--- config.mk ---
export PLATFORM = ihp-sg13g2
export DESIGN_NAME = ifu_prefetch_queue
export DESIGN_NICKNAME = d
export VERILOG_FILES = /design/src/rtl/ifu_prefetch_queue.sv
export SDC_FILE = /design/constraint.sdc
export NUM_CORES = 1
export LEC_CHECK = 0
export BUFFER_PORTS_ARGS = -buffer_cell sg13g2_buf_4
export CORE_UTILIZATION = 35
export CTS_CLUSTER_DIAMETER = 80
export DETAILED_ROUTE_END_ITERATION = 8
export SETUP_SLACK_MARGIN = 0.2
export SYNTH_ARGS = -nofsm -noshare
export SYNTH_HDL_FRONTEND = slang
export SYNTH_SLANG_ARGS = --single-unit
export TNS_END_PERCENT = 100
--- constraint.sdc ---
create_clock -name clock_in -period 1.2 [get_ports clock_in]
set_input_delay 0.12 -clock clock_in [delete_from_list [all_inputs] [get_ports clock_in]]
set_output_delay 0.12 -clock clock_in [all_outputs]
set_load 0.05 [all_outputs]
--- src/rtl/ifu_prefetch_queue.sv ---
// Instruction fetch front end: issues sequential read requests to memory,
// buffers returned words together with their PCs in a small FIFO and hands
// {IR, PC} pairs to the decode stage. Absorbs halts and branch redirects.
module ifu_prefetch_queue #(
    parameter int                    DATA_WIDTH = 32,
    parameter int                    ADDR_WIDTH = 32,
    parameter int                    DEPTH      = 4,
    parameter logic [ADDR_WIDTH-1:0] RESET_PC   = '0
) (
    input  logic                         clock_in,
    input  logic                         reset_in,
    input  logic                         halt_in,
    input  logic                         redirect_in,
    input  logic [ADDR_WIDTH-1:0]        redirect_addr_in,
    output logic [ADDR_WIDTH-1:0]        mem_addr_out,
    output logic                         mem_read_out,
    input  logic                         mem_valid_in,
    input  logic [DATA_WIDTH-1:0]        mem_data_in,
    output logic                         ins_valid_out,
    output logic [DATA_WIDTH-1:0]        ins_data_out,
    output logic [ADDR_WIDTH-1:0]        ins_pc_out,
    input  logic                         ins_ready_in,
    output logic [$clog2(DEPTH+1)-1:0]   occupancy_out
);

    localparam int PTR_W = $clog2(DEPTH);
    localparam int CNT_W = $clog2(DEPTH + 1);
    localparam logic [CNT_W-1:0] DEPTH_C = CNT_W'(DEPTH);

    typedef enum logic [1:0] {
        STALL   = 2'd0,
        FETCH   = 2'd1,
        DISCARD = 2'd2
    } state_t;

    state_t                 state_q, state_d;
    logic [ADDR_WIDTH-1:0]  fetchPc_q, fetchPc_d;
    logic [ADDR_WIDTH-1:0]  discardPc_q, discardPc_d;
    logic [PTR_W-1:0]       wrPtr_q, wrPtr_d;
    logic [PTR_W-1:0]       rdPtr_q, rdPtr_d;
    logic [CNT_W-1:0]       count_q, count_d;
    logic [CNT_W-1:0]       cntNext;
    logic [DATA_WIDTH-1:0]  dataMem_q [DEPTH];
    logic [ADDR_WIDTH-1:0]  pcMem_q   [DEPTH];

    logic accept;
    logic push;
    logic pop;
    logic reqAllowed;

    // Handshake completions; a redirect cancels both the push and the pop.
    assign accept     = (state_q == FETCH) && mem_valid_in;
    assign push       = accept && !redirect_in;
    assign pop        = (count_q != '0) && ins_ready_in && !redirect_in;
    assign cntNext    = count_q + CNT_W'(accept) - CNT_W'(pop);
    // A new request is only issued when a FIFO slot is guaranteed for it.
    assign reqAllowed = (cntNext < DEPTH_C) && !halt_in && !redirect_in;

    // While discarding, the bus must keep showing the abandoned address.
    assign mem_addr_out  = (state_q == DISCARD) ? discardPc_q : fetchPc_q;
    assign mem_read_out  = (state_q != STALL);
    assign ins_valid_out = (count_q != '0);
    assign ins_data_out  = ins_valid_out ? dataMem_q[rdPtr_q] : '0;
    assign ins_pc_out    = ins_valid_out ? pcMem_q[rdPtr_q]   : '0;
    assign occupancy_out = count_q;

    // Request FSM next state: one outstanding request at most.
    always_comb begin
        state_d = state_q;
        case (state_q)
            STALL: begin
                if (reqAllowed) state_d = FETCH;
            end
            FETCH: begin
                if (redirect_in)  state_d = accept ? STALL : DISCARD;
                else if (accept)  state_d = reqAllowed ? FETCH : STALL;
            end
            DISCARD: begin
                if (mem_valid_in) state_d = reqAllowed ? FETCH : STALL;
            end
            default: state_d = STALL;
        endcase
    end

    // Fetch PC and FIFO bookkeeping; a redirect flushes everything.
    always_comb begin
        fetchPc_d   = fetchPc_q;
        discardPc_d = discardPc_q;
        wrPtr_d     = wrPtr_q;
        rdPtr_d     = rdPtr_q;
        count_d     = count_q;
        if (redirect_in) begin
            fetchPc_d = {redirect_addr_in[ADDR_WIDTH-1:2], 2'b00};
            wrPtr_d   = '0;
            rdPtr_d   = '0;
            count_d   = '0;
            if (state_q == FETCH && !accept) discardPc_d = fetchPc_q;
        end else begin
            if (accept) fetchPc_d = fetchPc_q + ADDR_WIDTH'(4);
            if (push)   wrPtr_d   = wrPtr_q + PTR_W'(1);
            if (pop)    rdPtr_d   = rdPtr_q + PTR_W'(1);
            count_d = cntNext;
        end
    end

    // State registers with asynchronous active-low reset.
    always_ff @(posedge clock_in or negedge reset_in) begin
        if (!reset_in) begin
            state_q     <= STALL;
            fetchPc_q   <= RESET_PC;
            discardPc_q <= RESET_PC;
            wrPtr_q     <= '0;
            rdPtr_q     <= '0;
            count_q     <= '0;
        end else begin
            state_q     <= state_d;
            fetchPc_q   <= fetchPc_d;
            discardPc_q <= discardPc_d;
            wrPtr_q     <= wrPtr_d;
            rdPtr_q     <= rdPtr_d;
            count_q     <= count_d;
        end
    end

    // FIFO storage; contents are masked at the outputs when empty, so no reset.
    always_ff @(posedge clock_in) begin
        if (push) begin
            dataMem_q[wrPtr_q] <= mem_data_in;
            pcMem_q[wrPtr_q]   <= mem_addr_out;
        end
    end

endmodule
; After elaboration in Yosys (flattened, before gate mapping)
; Memories as Yosys holds them, arrays and structs flattened.
; Index checks and enable logic that the tools add are counted.
[word_totals]
reg_bits = 73
ram_bits = 256
input_bits = 70
output_inout_bits = 101
word_cells = 56
n_memories = 2
[classes]
add_sub_neg = 5
n_lt_le_gt_ge = 1
eq_ne = 5
n_mux = 19
n_reduce_logical = 18
[mem_list]
columns = memory, words, width, rd, rd_ports_with_merged_regs, wr, line
row1 = dataMem_q, 4, 32, 1, 0, 1, 43  ; logic [DATA_WIDTH-1:0] dataMem_q [DEPTH];
row2 = pcMem_q, 4, 32, 1, 0, 1, 44  ; logic [ADDR_WIDTH-1:0] pcMem_q [DEPTH];
[op_table]
columns = cell, n
row1 = $mux W32, 5
row2 = $add A32 B3 Y32 const B, 1
row3 = $mux W2, 9
row4 = $reduce_bool A2 Y1, 4
row5 = $logic_and A1 B1 Y1, 7
row6 = $pmux W2 S3, 1
row7 = $add A2 B1 Y2 const B, 2
row8 = $ne A2 B2 Y1 const B, 2
row9 = $add A3 B1 Y3, 1
row10 = $logic_not A1 Y1, 3
row11 = $lt A3 B3 Y1 const B, 1
row12 = $mux W1, 3
row13 = $mux W3, 1
row14 = $ne A3 B3 Y1 const B, 1
row15 = $reduce_and A3 Y1, 1
row16 = $reduce_bool A3 Y1, 1
row17 = $sub A3 B1 Y3, 1
row18 = $eq A2 B1 Y1 const B, 1
row19 = $eq A2 B2 Y1 const B, 1
row20 = $logic_not A2 Y1, 1
row21 = $reduce_and A2 Y1, 1

; Logic depth before layout (Yosys ltp)
; Gate-level depths: netlist of run 1.
[depth]
word_depth = 11
mapped_depth = 9
mapped_depth_nobuf = 5

; Least setup slack after synthesis of run 1
; Ideal clock, no wire load.
[synth_timing]
path_kind = flip-flop to output port
startpoint = register rdPtr_q[0]
endpoint = output port ins_pc_out[22]
arrival_time_ps = 1104
required_time_ps = 1080
path_slack_ps = -24
stages_incl_launch_ff = 5
n_path_buf = 2
cell_sequence = dfrbpq_1 buf_2 buf_2 mux4_1 nor2b_1
[synth_via]
elab_chain_cells = 2
[synth_lines]
columns = element, line
row1 = "start, declared", 40  ; logic [PTR_W-1:0] rdPtr_q, rdPtr_d;
row2 = "start signal, assigned", 120  ; rdPtr_q <= rdPtr_d;
row3 = $mem_v2 Z4 W32, -
row4 = $mux W32, 64  ; assign ins_pc_out = ins_valid_out ? pcMem_q[rdPtr_q] : '0;
row5 = "end, declared", 21  ; output logic [ADDR_WIDTH-1:0] ins_pc_out,
; Every way passes these cells.

; Final worst setup path of run 1
[layout_timing]
startpoint = register state_q[1]
endpoint = memory pcMem_q[0][18]
[layout_via]
elab_chain_cells = 5
elab_cells_between_ends = 7
classes_between = 2 x eq/ne / 3 x mux / 2 x reduce/logical
[layout_lines]
columns = element, line
row1 = "start, declared", 36  ; state_t state_q, state_d;
row2 = "start signal, assigned", 116  ; state_q <= state_d;
row3 = $eq A2 B1 Y1, 52  ; assign accept = (state_q == FETCH) && mem_valid_in;
row4 = $logic_and A1 B1 Y1, 52
row5 = $logic_and A1 B1 Y1, 53  ; assign push = accept && !redirect_in;
row6 = $mux W1, 127  ; if (push) begin
row7 = $mux W1 (implied by the code), 129  ; pcMem_q[wrPtr_q] <= mem_addr_out;
row8 = "end, declared", 44
; Parallel ways exist; a longest one is shown, timed or not.

==> metrics.csv, run 1 <==
stage,metric,value,unit
pwr,power per cell area,770,mW/mm^2
die,Tap Count,0,
timing,Highest Clock Rate,722,MHz
critical_path,RR Startpoint,state_q[1],
cts,TritonCTS Buffers,50,
timing,final clock period utilization by the worst path,115,%
cells_and_area,"commonest non-fill, non-tap cell in the layout",dfrbpq_1,
cts,clock tree buffer depth,3,
logic_synthesis,Avg Synthesized Cell Area,21.6,sq um
status,violated checks,negative setup slack,
die,Die X-Extent,314,um
run,max_cap viols,0,
status,status,"complete, but fails checks",
critical_path,WP data required,1350,ps
cells_and_area,Antenna diodes,0,
critical_path,FF-to-FF path depth,14,
pwr,Leak Pwr,2600,nW
critical_path,Worst Setup EP,pcMem_q[0][18],
cells_and_area,multi-input logic area,0.0117,sq mm
routing,DR vias/cell,5.46,
cells_and_area,Layout Utilization,57.3,%
cts,clk sinks,317,
die,Initial Utilization,35.4,%
cells_and_area,register area,0.0155,sq mm
grt,largest net degree at the start of global routing,9,
logic_synthesis,YS warnings,1,
grt,gr usage total,7.25,%
critical_path,r2r setup slk,-190,ps
timing,Max Clock Skew,3.91,ps
placed_design,Detail Placement HPWL,40300,um
routing,total wire length,58200,um
timing,final hold vios,0,
critical_path,critical path peak fanout,8,
die,Cell Rows,73,
cts,Worst-Skew Late Latency,270,ps
grt,vias in the first global route,11963,
cells_and_area,fraction of layout cells with a size suffix above 1,40.2,%
placed_design,Final GP Congestion,0.500,
logic_synthesis,register area share after synthesis,57.2,%
cts,H-tree depth,3,
timing,Tmin final,1390,ps
critical_path,Worst setup EP type,flip-flop,
timing,setup ws final,-186,ps
cells_and_area,Layout area overhead,61.8,%
timing,RSZ-0062 raised after global routing,yes,
placed_design,I/O Buffers,164,
critical_path,CP arrival,1540,ps
hold_path,hold crit path type,input pin to async pin,
timing,TNS Setup,-19520,ps
grt,initial antenna violation count,0,
cells_and_area,Fillers,3591,
timing,worst slew pin tran,221,ps
timing,# setup viols final,297,
logic_synthesis,Synth cell types,30,
pwr,Peak VDD IR,16400,uV
logic_synthesis,Synth Register Bits,317,
timing,Rel. slew slack,91.2,%
cells_and_area,nets@finish,2079,
routing,Iter 0 DRT Violations,398,
grt,global-route wire length before repair,84500,um
cts,CTS tree,built,
timing,Pins Over Slew Limit,0,
logic_synthesis,Post-Synthesis Cells,1258,
die,I/O pin count,171,
cts,"CTS clk-pin slew, worst paths",20,ps
logic_synthesis,Syn Std Cell Area,0.0272,sq mm
timing,max-fanout violation count,0,
routing,routed wire length per instance,28.8,um
critical_path,reg2reg end,pcMem_q[0][18],
critical_path,Setup crit start,state_q[1],
routing,# DRC,0,
routing,DRT Pass-1 Iters,4,
critical_path,Setup crit start kind,flip-flop,
grt,GR Overflow Total,0,
critical_path,Crit Path Class,flip-flop to flip-flop,
routing,Vias,11032,
die,Die Span Y,314,um
die,core box area,0.0767,sq mm
routing,Antenna Nets Post-Route,0,
cells_and_area,"commonest non-fill, non-tap cells in the layout","dfrbpq_1 (310), tiehi (248), buf_8 (179)",
cts,Clock Root Buffer,buf_16,
logic_synthesis,Most used DFF post-synth,dfrbpq_1,
die,Die ar.,0.0983,sq mm
==> flip-flops by register name, summed over array words and instances (netlist names) <==
signal / count
pcMem_q: 120
rdPtr_q: 2
fetchPc_q: 30
state_q: 2
occupancy_out: 3
dataMem_q: 128
wrPtr_q: 2
discardPc_q: 30
==> synth_stat cells, drive strengths merged (4+ instances only) <==
| library cell | instances | share of area, % |
|---|---|---|
| a21oi | 155 | 5.2 |
| and2 | 30 | 1.0 |
| buf | 111 | 3.9 |
| dfrbpq | 317 | 57 |
| inv | 44 | 0.88 |
| mux2 | 153 | 10 |
| mux4 | 62 | 8.7 |
| nand2 | 47 | 1.3 |
| nand2b | 4 | 0.13 |
| nand3 | 10 | 0.33 |
| nand3b | 4 | 0.19 |
| nand4 | 10 | 0.40 |
| nor2 | 135 | 3.6 |
| nor2b | 66 | 2.2 |
| nor3 | 9 | 0.30 |
| nor4 | 19 | 0.96 |
| o21ai | 38 | 1.3 |
| xnor2 | 26 | 1.4 |
| xor2 | 9 | 0.48 |
==> worst min-delay path by stage <==
stage                                end  slack, ps
after floorplan               state_q[1]        200
after global placement    discardPc_q[2]        270
after detailed placement  discardPc_q[2]        280
after CTS                   fetchPc_q[4]        0.3
after global routing        fetchPc_q[4]        0.2
final                       fetchPc_q[2]         50
==> area by class of cell <==
class,instances,share of cell area (%)
sequential,317,35.4
timing repair buffer,560,27.0
multi-input combinational,784,26.7
clock buffer,57,5.89
tie,252,4.16
inverter,44,0.785
clock inverter,5,0.0867
==> logic make-up (layout without fill, tap and decap cells) <==
logic type                Yosys count  in the layout  share of synthesized area, %
muxes                             215            215                          18.9
other                               2            252                        0.0534
and+or+nand+nor                   341            341                          10.7
AOI/OAI and AO/OA                 193            193                          6.45
buffers and inverters             155            666                          4.82
xor gates and xnor gates           35             35                          1.87
DFF                               317            317                          57.2
==> worst max-delay path: stages (launching register included) <==
cell	delay, ps
dfrbpq_2	190
buf_8	70
nor2b_2	150
buf_8	120
inv_8	30
buf_16	80
buf_16	70
a21oi_2	80
buf_1	80
buf_2	70
buf_1	60
buf_1	60
buf_2	70
buf_8	80
a21oi_2	50
==> per-layer routing <==
layer	global-route usage, %	wire (um)
Metal2	17.6	32800
Metal3	11.9	24900
Metal5	0	0
Metal4	0.0345	450
==> stage by stage <==
stage / area, sq um / setup slack, ps / power (mW) / std cells / hold slack, ps
finish: 43900 / -186 / 33.8 / 2019 / 45.7
global route: 43900 / -273 / 34.8 / 2019 / 0.174
CTS: 41100 / -192 / 33.3 / 1958 / 0.348
detailed placement: 33700 / -60.5 / 22.0 / 1783 / 278
global placement: 33700 / -30.2 / 21.9 / 1783 / 271
floorplan: 30200 / 50.8 / 20.3 / 1508 / 203
==> power breakdown <==
| part | internal [mW] | switching, mW |
|---|---|---|
| logic | 3.96 | 2.65 |
| registers | 16.4 | 0.583 |
| clock network | 6.92 | 3.36 |
==> repair_timing <==
action,in CTS,in global routing
endpoints found under the hold margin,30,2
pin swaps,31,35
setup buffers,83,60
hold buffers,30,1
gates resized for setup,385,279
endpoints found under the setup margin,400,410
Note: power is estimated with default switching activity, not from simulation.
==> run 2, diff against run 1 <==
- CELL_PAD_IN_SITES_DETAIL_PLACEMENT: default -> 0
- CELL_PAD_IN_SITES_GLOBAL_PLACEMENT: default -> 1
- PLACE_DENSITY_LB_ADDON: default -> 0.1
==> metrics.csv, run 2 (synthesis gave the netlist of run 1 again) <==
stage,metric,value,unit,change
status,status,"complete, but fails checks",,
status,violated checks,negative setup slack,,
routing,Vias,10738,,-2.7%
die,Initial Utilization,35.4,%,unchanged
cts,clk sinks,317,,unchanged
timing,max-fanout violation count,0,,unchanged
placed_design,Cells after DPL,1793,,+0.56%
die,Die X-Extent,314,um,unchanged
grt,largest net degree at the start of global routing,9,,unchanged
timing,Tmin final,1330,ps,-56.5 ps
placed_design,Detail Placement HPWL,41200,um,+2.3%
cells_and_area,nets@finish,2079,,unchanged
timing,Pins Over Slew Limit,0,,unchanged
routing,# DRC,0,,unchanged
cells_and_area,largest register by flop count,dataMem_q,,
routing,Iter 0 DRT Violations,403,,+1.3%
timing,# setup viols final,278,,-6.4%
placed_design,I/O Buffers,164,,unchanged
timing,RSZ-0062 raised after global routing,yes,,
critical_path,Worst setup EP type,output port,,
die,Die Span Y,314,um,unchanged
cells_and_area,fraction of layout cells with a size suffix above 1,39.9,%,-0.31 points
routing,Antenna Nets Post-Route,0,,unchanged
timing,worst slew pin tran,241,ps,+20.1 ps
cells_and_area,"commonest non-fill, non-tap cells in the layout","dfrbpq_1 (308), tiehi (248), mux2_1 (153)",,
critical_path,Crit path max-delay family,buffers and inverters,,
routing,routed wire length per instance,27.7,um,-4.0%
timing,Highest Clock Rate,752,MHz,+4.2%
routing,DR vias/cell,5.32,,-2.6%
placed_design,Final GP Congestion,0.497,,-0.60%
placed_design,placed cell area,0.0337,sq mm,about the same
critical_path,r2r setup slk,-120,ps,+70 ps
cells_and_area,max FFs per register,128,,unchanged
timing,hold slack,45.6,ps,-0.0538 ps
cts,CTS tree,built,,
grt,GR Overflow Total,0,,unchanged
timing,Rel. slew slack,90.4,%,-0.80 points
timing,final hold vios,0,,unchanged
pwr,Final Total Pwr,33.6,mW,-0.76%
die,Die ar.,0.0983,sq mm,unchanged
critical_path,Worst Path Buf+Inv,6,,-5
cts,Worst-Skew Late Latency,280,ps,about the same
cts,clock tree buffer depth,3,,unchanged
grt,global-route wire length before repair,85700,um,+1.4%
cells_and_area,Antenna diodes,0,,unchanged
cts,H-tree depth,3,,unchanged
timing,TNS Setup,-13560,ps,+5960 ps
pwr,power per cell area,775,mW/mm^2,+0.55%
critical_path,Crit Path Class,flip-flop to output port,,
cells_and_area,Non-Filler Instances,2017,,-0.099%
critical_path,"critical path, cell by cell",buf_2 > nor2b_2 > buf_8 > buf_16 > nor2_2 > a21oi_2 > buf_8 > inv_8 > buf_16,,
grt,vias in the first global route,12115,,+1.3%
critical_path,CP arrival,1210,ps,-330 ps
critical_path,critical path peak fanout,8,,unchanged
cts,TritonCTS Buffers,50,,unchanged
pwr,Peak VDD IR,22700,uV,+39%
timing,setup ws final,-129,ps,+56.5 ps
grt,gr usage total,7.41,%,+0.16 points
die,Tap Count,0,,unchanged
timing,final clock period utilization by the worst path,111,%,-4.7 points
die,I/O pin count,171,,unchanged
cells_and_area,Final Instance Area,0.0434,sq mm,-1.3%
cts,"CTS clk-pin slew, worst paths",30,ps,about the same
die,Cell Rows,73,,unchanged
run,max_cap viols,0,,unchanged
critical_path,CP peak stage delay,180,ps,about the same
grt,initial antenna violation count,0,,unchanged
critical_path,crit path max-delay cell type,dfrbpq_2,,
cells_and_area,Layout area overhead,59.6,%,
critical_path,Setup crit start kind,flip-flop,,
routing,total wire length,55800,um,-4.1%
cells_and_area,biggest registers after layout,"dataMem_q: 128 flops, pcMem_q: 120 flops",,
cells_and_area,"commonest non-fill, non-tap cell in the layout",dfrbpq_1,,
hold_path,hold crit path type,input pin to flip-flop,,
cts,Clock Root Buffer,buf_16,,
routing,DRT Pass-1 Iters,4,,unchanged
timing,Max Clock Skew,4.42,ps,+0.514 ps
pwr,Leak Pwr,2560,nW,-1.3%
critical_path,WP data required,1080,ps,-270 ps
die,core box area,0.0767,sq mm,unchanged
==> run 2: worst register-to-register path, delay by kind of cell (launching register included) <==
kind	cells	stage delay, ps
and+or+nand+nor	1	160
DFF	1	180
AOI/OAI and AO/OA	2	170
buffers and inverters	9	700
==> run 2: routing by layer <==
layer / wire length, um / global-route usage [%]
Metal5: 0 / 0
Metal4: 162 / 0
Metal3: 24800 / 12.5
Metal2: 30800 / 17.6
==> run 2: cell type report <==
type | instances | area (sq um)
sequential | 317 | 15500
clock inverter | 2 | 18.1
clock buffer | 58 | 2630
tie | 252 | 1830
multi-input combinational | 784 | 11800
fill | 3873 | 33300
inverter | 44 | 345
timing repair buffer | 560 | 11200
==> run 2: what timing repair did <==
action / CTS / global route
pin swaps: 42 / 33
setup endpoints to repair: 406 / 407
hold endpoints to repair: 60 / 9
gates cloned: 0 / 0
resized for setup: 483 / 124
hold buffers: 45 / 5
setup buffers: 83 / 31
==> run 2: final timing paths <==
kind	startpoint	endpoint	cells past startpoint
worst max register to register	state_q[1]	pcMem_q[0][25]	12
min in group asynchronous	reset_in	fetchPc_q[2]	1
max in group asynchronous	reset_in	discardPc_q[21]	3
worst min-delay path	mem_data_in[2]	dataMem_q[0][2]	2
worst min register to register	pcMem_q[1][23]	pcMem_q[1][23]	2
worst max-delay path	state_q[1]	mem_addr_out[6]	9
==> run 2: metrics by stage <==
step           utilization [%]  setup slack, ps
2_1_floorplan                -             50.8
3_3_place_gp              44.0             -112
3_5_place_dp              44.0             -104
4_1_cts                   55.0             -183
5_1_grt                   56.5             -232
6_report                  56.5             -129
==> run 2: where the power goes <==
| part | switching (mW) | internal [mW] |
|---|---|---|
| sequential | 0.567 | 16.4 |
| clock | 3.40 | 7.03 |
| combinational | 2.53 | 3.69 |
==> run 3, diff against run 2 <==
- PLACE_DENSITY: default -> 0.73
- PLACE_DENSITY_LB_ADDON: 0.1 -> default
==> metrics.csv, run 3 (synthesis gave the netlist of run 1 again) <==
stage,metric,value,unit,change
status,violated checks,negative setup slack,,
hold_path,hold crit path type,input pin to flip-flop,,
pwr,Net Switching,6.52,mW,+0.49%
cts,clk sinks,317,,unchanged
cells_and_area,"commonest non-fill, non-tap cells in the layout","dfrbpq_1 (311), tiehi (248), buf_1 (159)",,
cts,Clock Root Buffer,buf_16,,
timing,Tmin final,1370,ps,+38.3 ps
die,Die Span Y,314,um,unchanged
timing,RSZ-0062 raised after global routing,yes,,
cts,clock tree buffer depth,3,,unchanged
die,Tap Count,0,,unchanged
cells_and_area,largest register by flop count,dataMem_q,,
timing,TNS Setup,-33590,ps,-20040 ps
cells_and_area,Fillers,3713,,-4.1%
routing,Vias,11136,,+3.7%
grt,global-route wire length before repair,86900,um,+1.4%
timing,Pins Over Slew Limit,0,,unchanged
pwr,Pint,27.0,mW,-0.25%
routing,Iter 0 DRT Violations,406,,+0.74%
die,Die X-Extent,314,um,unchanged
cells_and_area,max FFs per register,128,,unchanged
critical_path,reg2reg end,dataMem_q[2][30],,
placed_design,placed cell area,0.0340,sq mm,+0.78%
die,Cell Rows,73,,unchanged
timing,Rel. slew slack,90.6,%,+0.23 points
cts,TritonCTS Buffers,51,,+2.0%
pwr,Peak VDD IR,14300,uV,-37%
cells_and_area,"commonest non-fill, non-tap cell in the layout",dfrbpq_1,,
critical_path,Crit Path Class,flip-flop to flip-flop,,
timing,Highest Clock Rate,731,MHz,-2.8%
grt,largest net degree at the start of global routing,9,,unchanged
critical_path,critical path peak fanout,8,,unchanged
timing,hold slack,53.8,ps,+8.11 ps
cells_and_area,Antenna diodes,0,,unchanged
grt,GR Overflow Total,0,,unchanged
timing,final clock period utilization by the worst path,114,%,+3.2 points
pwr,Reg power frac,50.6,%,+0.2 points
routing,routed wire length per instance,28.1,um,+1.6%
critical_path,Worst setup EP type,flip-flop,,
critical_path,Setup crit start kind,flip-flop,,
critical_path,WP data required,1360,ps,+280 ps
cells_and_area,Final Instance Area,0.0436,sq mm,+0.59%
pwr,Final Total Pwr,33.5,mW,-0.11%
critical_path,CP arrival,1520,ps,+310 ps
cts,"CTS clk-pin slew, worst paths",20,ps,about the same
cts,H-tree depth,3,,unchanged
pwr,combinational power share,18.3,%,-0.2 points
cells_and_area,biggest registers after layout,"dataMem_q: 128 flops, pcMem_q: 120 flops",,
critical_path,r2r setup slk,-170,ps,-50 ps
timing,Max Clock Skew,5.41,ps,+0.992 ps
cells_and_area,Layout Utilization,56.9,%,+0.34 points
routing,Antenna Nets Post-Route,0,,unchanged
grt,initial antenna violation count,0,,unchanged
placed_design,pre-CTS setup slack,-120,ps,-16.2 ps
hold_path,worst hold stages,2,,unchanged
routing,DR vias/cell,5.41,,+1.6%
critical_path,RR Startpoint,state_q[1],,
timing,setup ws final,-168,ps,-38.3 ps
die,Initial Utilization,35.4,%,unchanged
routing,DRT Pass-1 Iters,4,,unchanged
pwr,Leak Pwr,2580,nW,+0.64%
placed_design,I/O Buffers,164,,unchanged
pwr,clock share of power,31.1,%,about the same
cts,CTS tree,built,,
timing,worst slew pin tran,235,ps,-5.85 ps
pwr,Sw Ratio,19.4,%,+0.12 points
cts,Worst-Skew Late Latency,280,ps,about the same
grt,gr usage total,7.46,%,+0.053 points
routing,total wire length,57900,um,+3.7%
hold_path,Hold Path End,dataMem_q[3][21],,
die,core box area,0.0767,sq mm,unchanged
timing,# setup viols final,363,,+31%
die,I/O pin count,171,,unchanged
timing,final hold vios,0,,unchanged
placed_design,Cells after DPL,1809,,+0.89%
cells_and_area,Layout area overhead,60.6,%,
run,max_cap viols,0,,unchanged
timing,max-fanout violation count,0,,unchanged
placed_design,Detail Placement HPWL,41400,um,+0.48%
cells_and_area,Non-Filler Instances,2059,,+2.1%
die,Die ar.,0.0983,sq mm,unchanged
cells_and_area,nets@finish,2118,,+1.9%
grt,vias in the first global route,12239,,+1.0%
status,status,"complete, but fails checks",,
placed_design,Final GP Congestion,0.516,,+3.7%
cells_and_area,fraction of layout cells with a size suffix above 1,39.0,%,-0.91 points
pwr,power per cell area,769,mW/mm^2,-0.70%
hold_path,hold path startpoint,mem_data_in[21],,
routing,# DRC,0,,unchanged
critical_path,FF-to-FF path depth,9,,-3
run 3: cell count changes in the layout (fill, tap and decap cells not counted), moves of 3 or more:
cell           before  now
buf_1             124  159
buf_4              84  118
buf_2              59   36
buf_8             151  137
nor2_1             41   28
nor2_2             94  107
a21oi_1            28   37
a21oi_2           127  118
dlygate4sd3_1      50   57
inv_2              26   33
dfrbpq_1          308  311
dfrbpq_2            9    6
inv_8               3    0
run 3: per-layer routing:
| metal | routed length, um | track usage, % | part of all wire [%] |
|---|---|---|---|
| Metal2 | 32000 | 18.0 | 55 |
| Metal3 | 25300 | 12.2 | 44 |
| Metal4 | 574 | 0.129 | 0.99 |
| Metal5 | 0 | 0 | 0 |
run 3: repair_timing:
action	4_1_cts	5_1_grt
endpoints found under the hold margin	97	0
setup buffers	75	54
gates resized for setup	323	241
hold buffers	57	0
pin swaps	35	25
setup endpoints to repair	401	407
run 3: power by group through the flow:
stage	Combinational, mW	Clock, mW	Sequential, mW
4_1_cts	5.78	10.5	16.9
2_1_floorplan	3.50	0	16.8
5_1_grt	6.55	10.9	17.1
3_3_place_gp	4.98	0	17.0
6_report	6.14	10.4	17.0
3_5_place_dp	5.01	0	17.0
run 3: how the worst max path moves through the flow:
stage                             start          endpoint  slack [ps]  cells past startpoint
after floorplan           fetchPc_q[15]     fetchPc_q[24]          50                      7
after global placement     mem_valid_in  dataMem_q[2][30]        -120                      8
after detailed placement   mem_valid_in  dataMem_q[2][31]        -120                      8
after CTS                    state_q[1]  mem_addr_out[30]        -180                      9
after global routing         state_q[1]     pcMem_q[2][8]        -260                     11
final                        state_q[1]  dataMem_q[2][30]        -170                      9
run 3: area by class of cell:
class / instances / area [sq um] / share of cell area, %
Timing Repair Buffer: 598 / 11500 / 26.3
Clock inverter: 6 / 47.2 / 0.108
Sequential cell: 317 / 15500 / 35.6
Tie cell: 252 / 1830 / 4.19
Clock buffer: 58 / 2630 / 6.03
Multi-Input combinational cell: 784 / 11800 / 27.0
Inverter: 44 / 301 / 0.691
run 3: worst max-delay path, cell delays in order, from the launching register on:
cell,delay (ps)
dfrbpq_2,190
nand3b_1,150
buf_8,120
buf_8,80
nor3_2,120
and2_2,160
buf_8,90
buf_16,80
buf_16,80
mux2_1,160
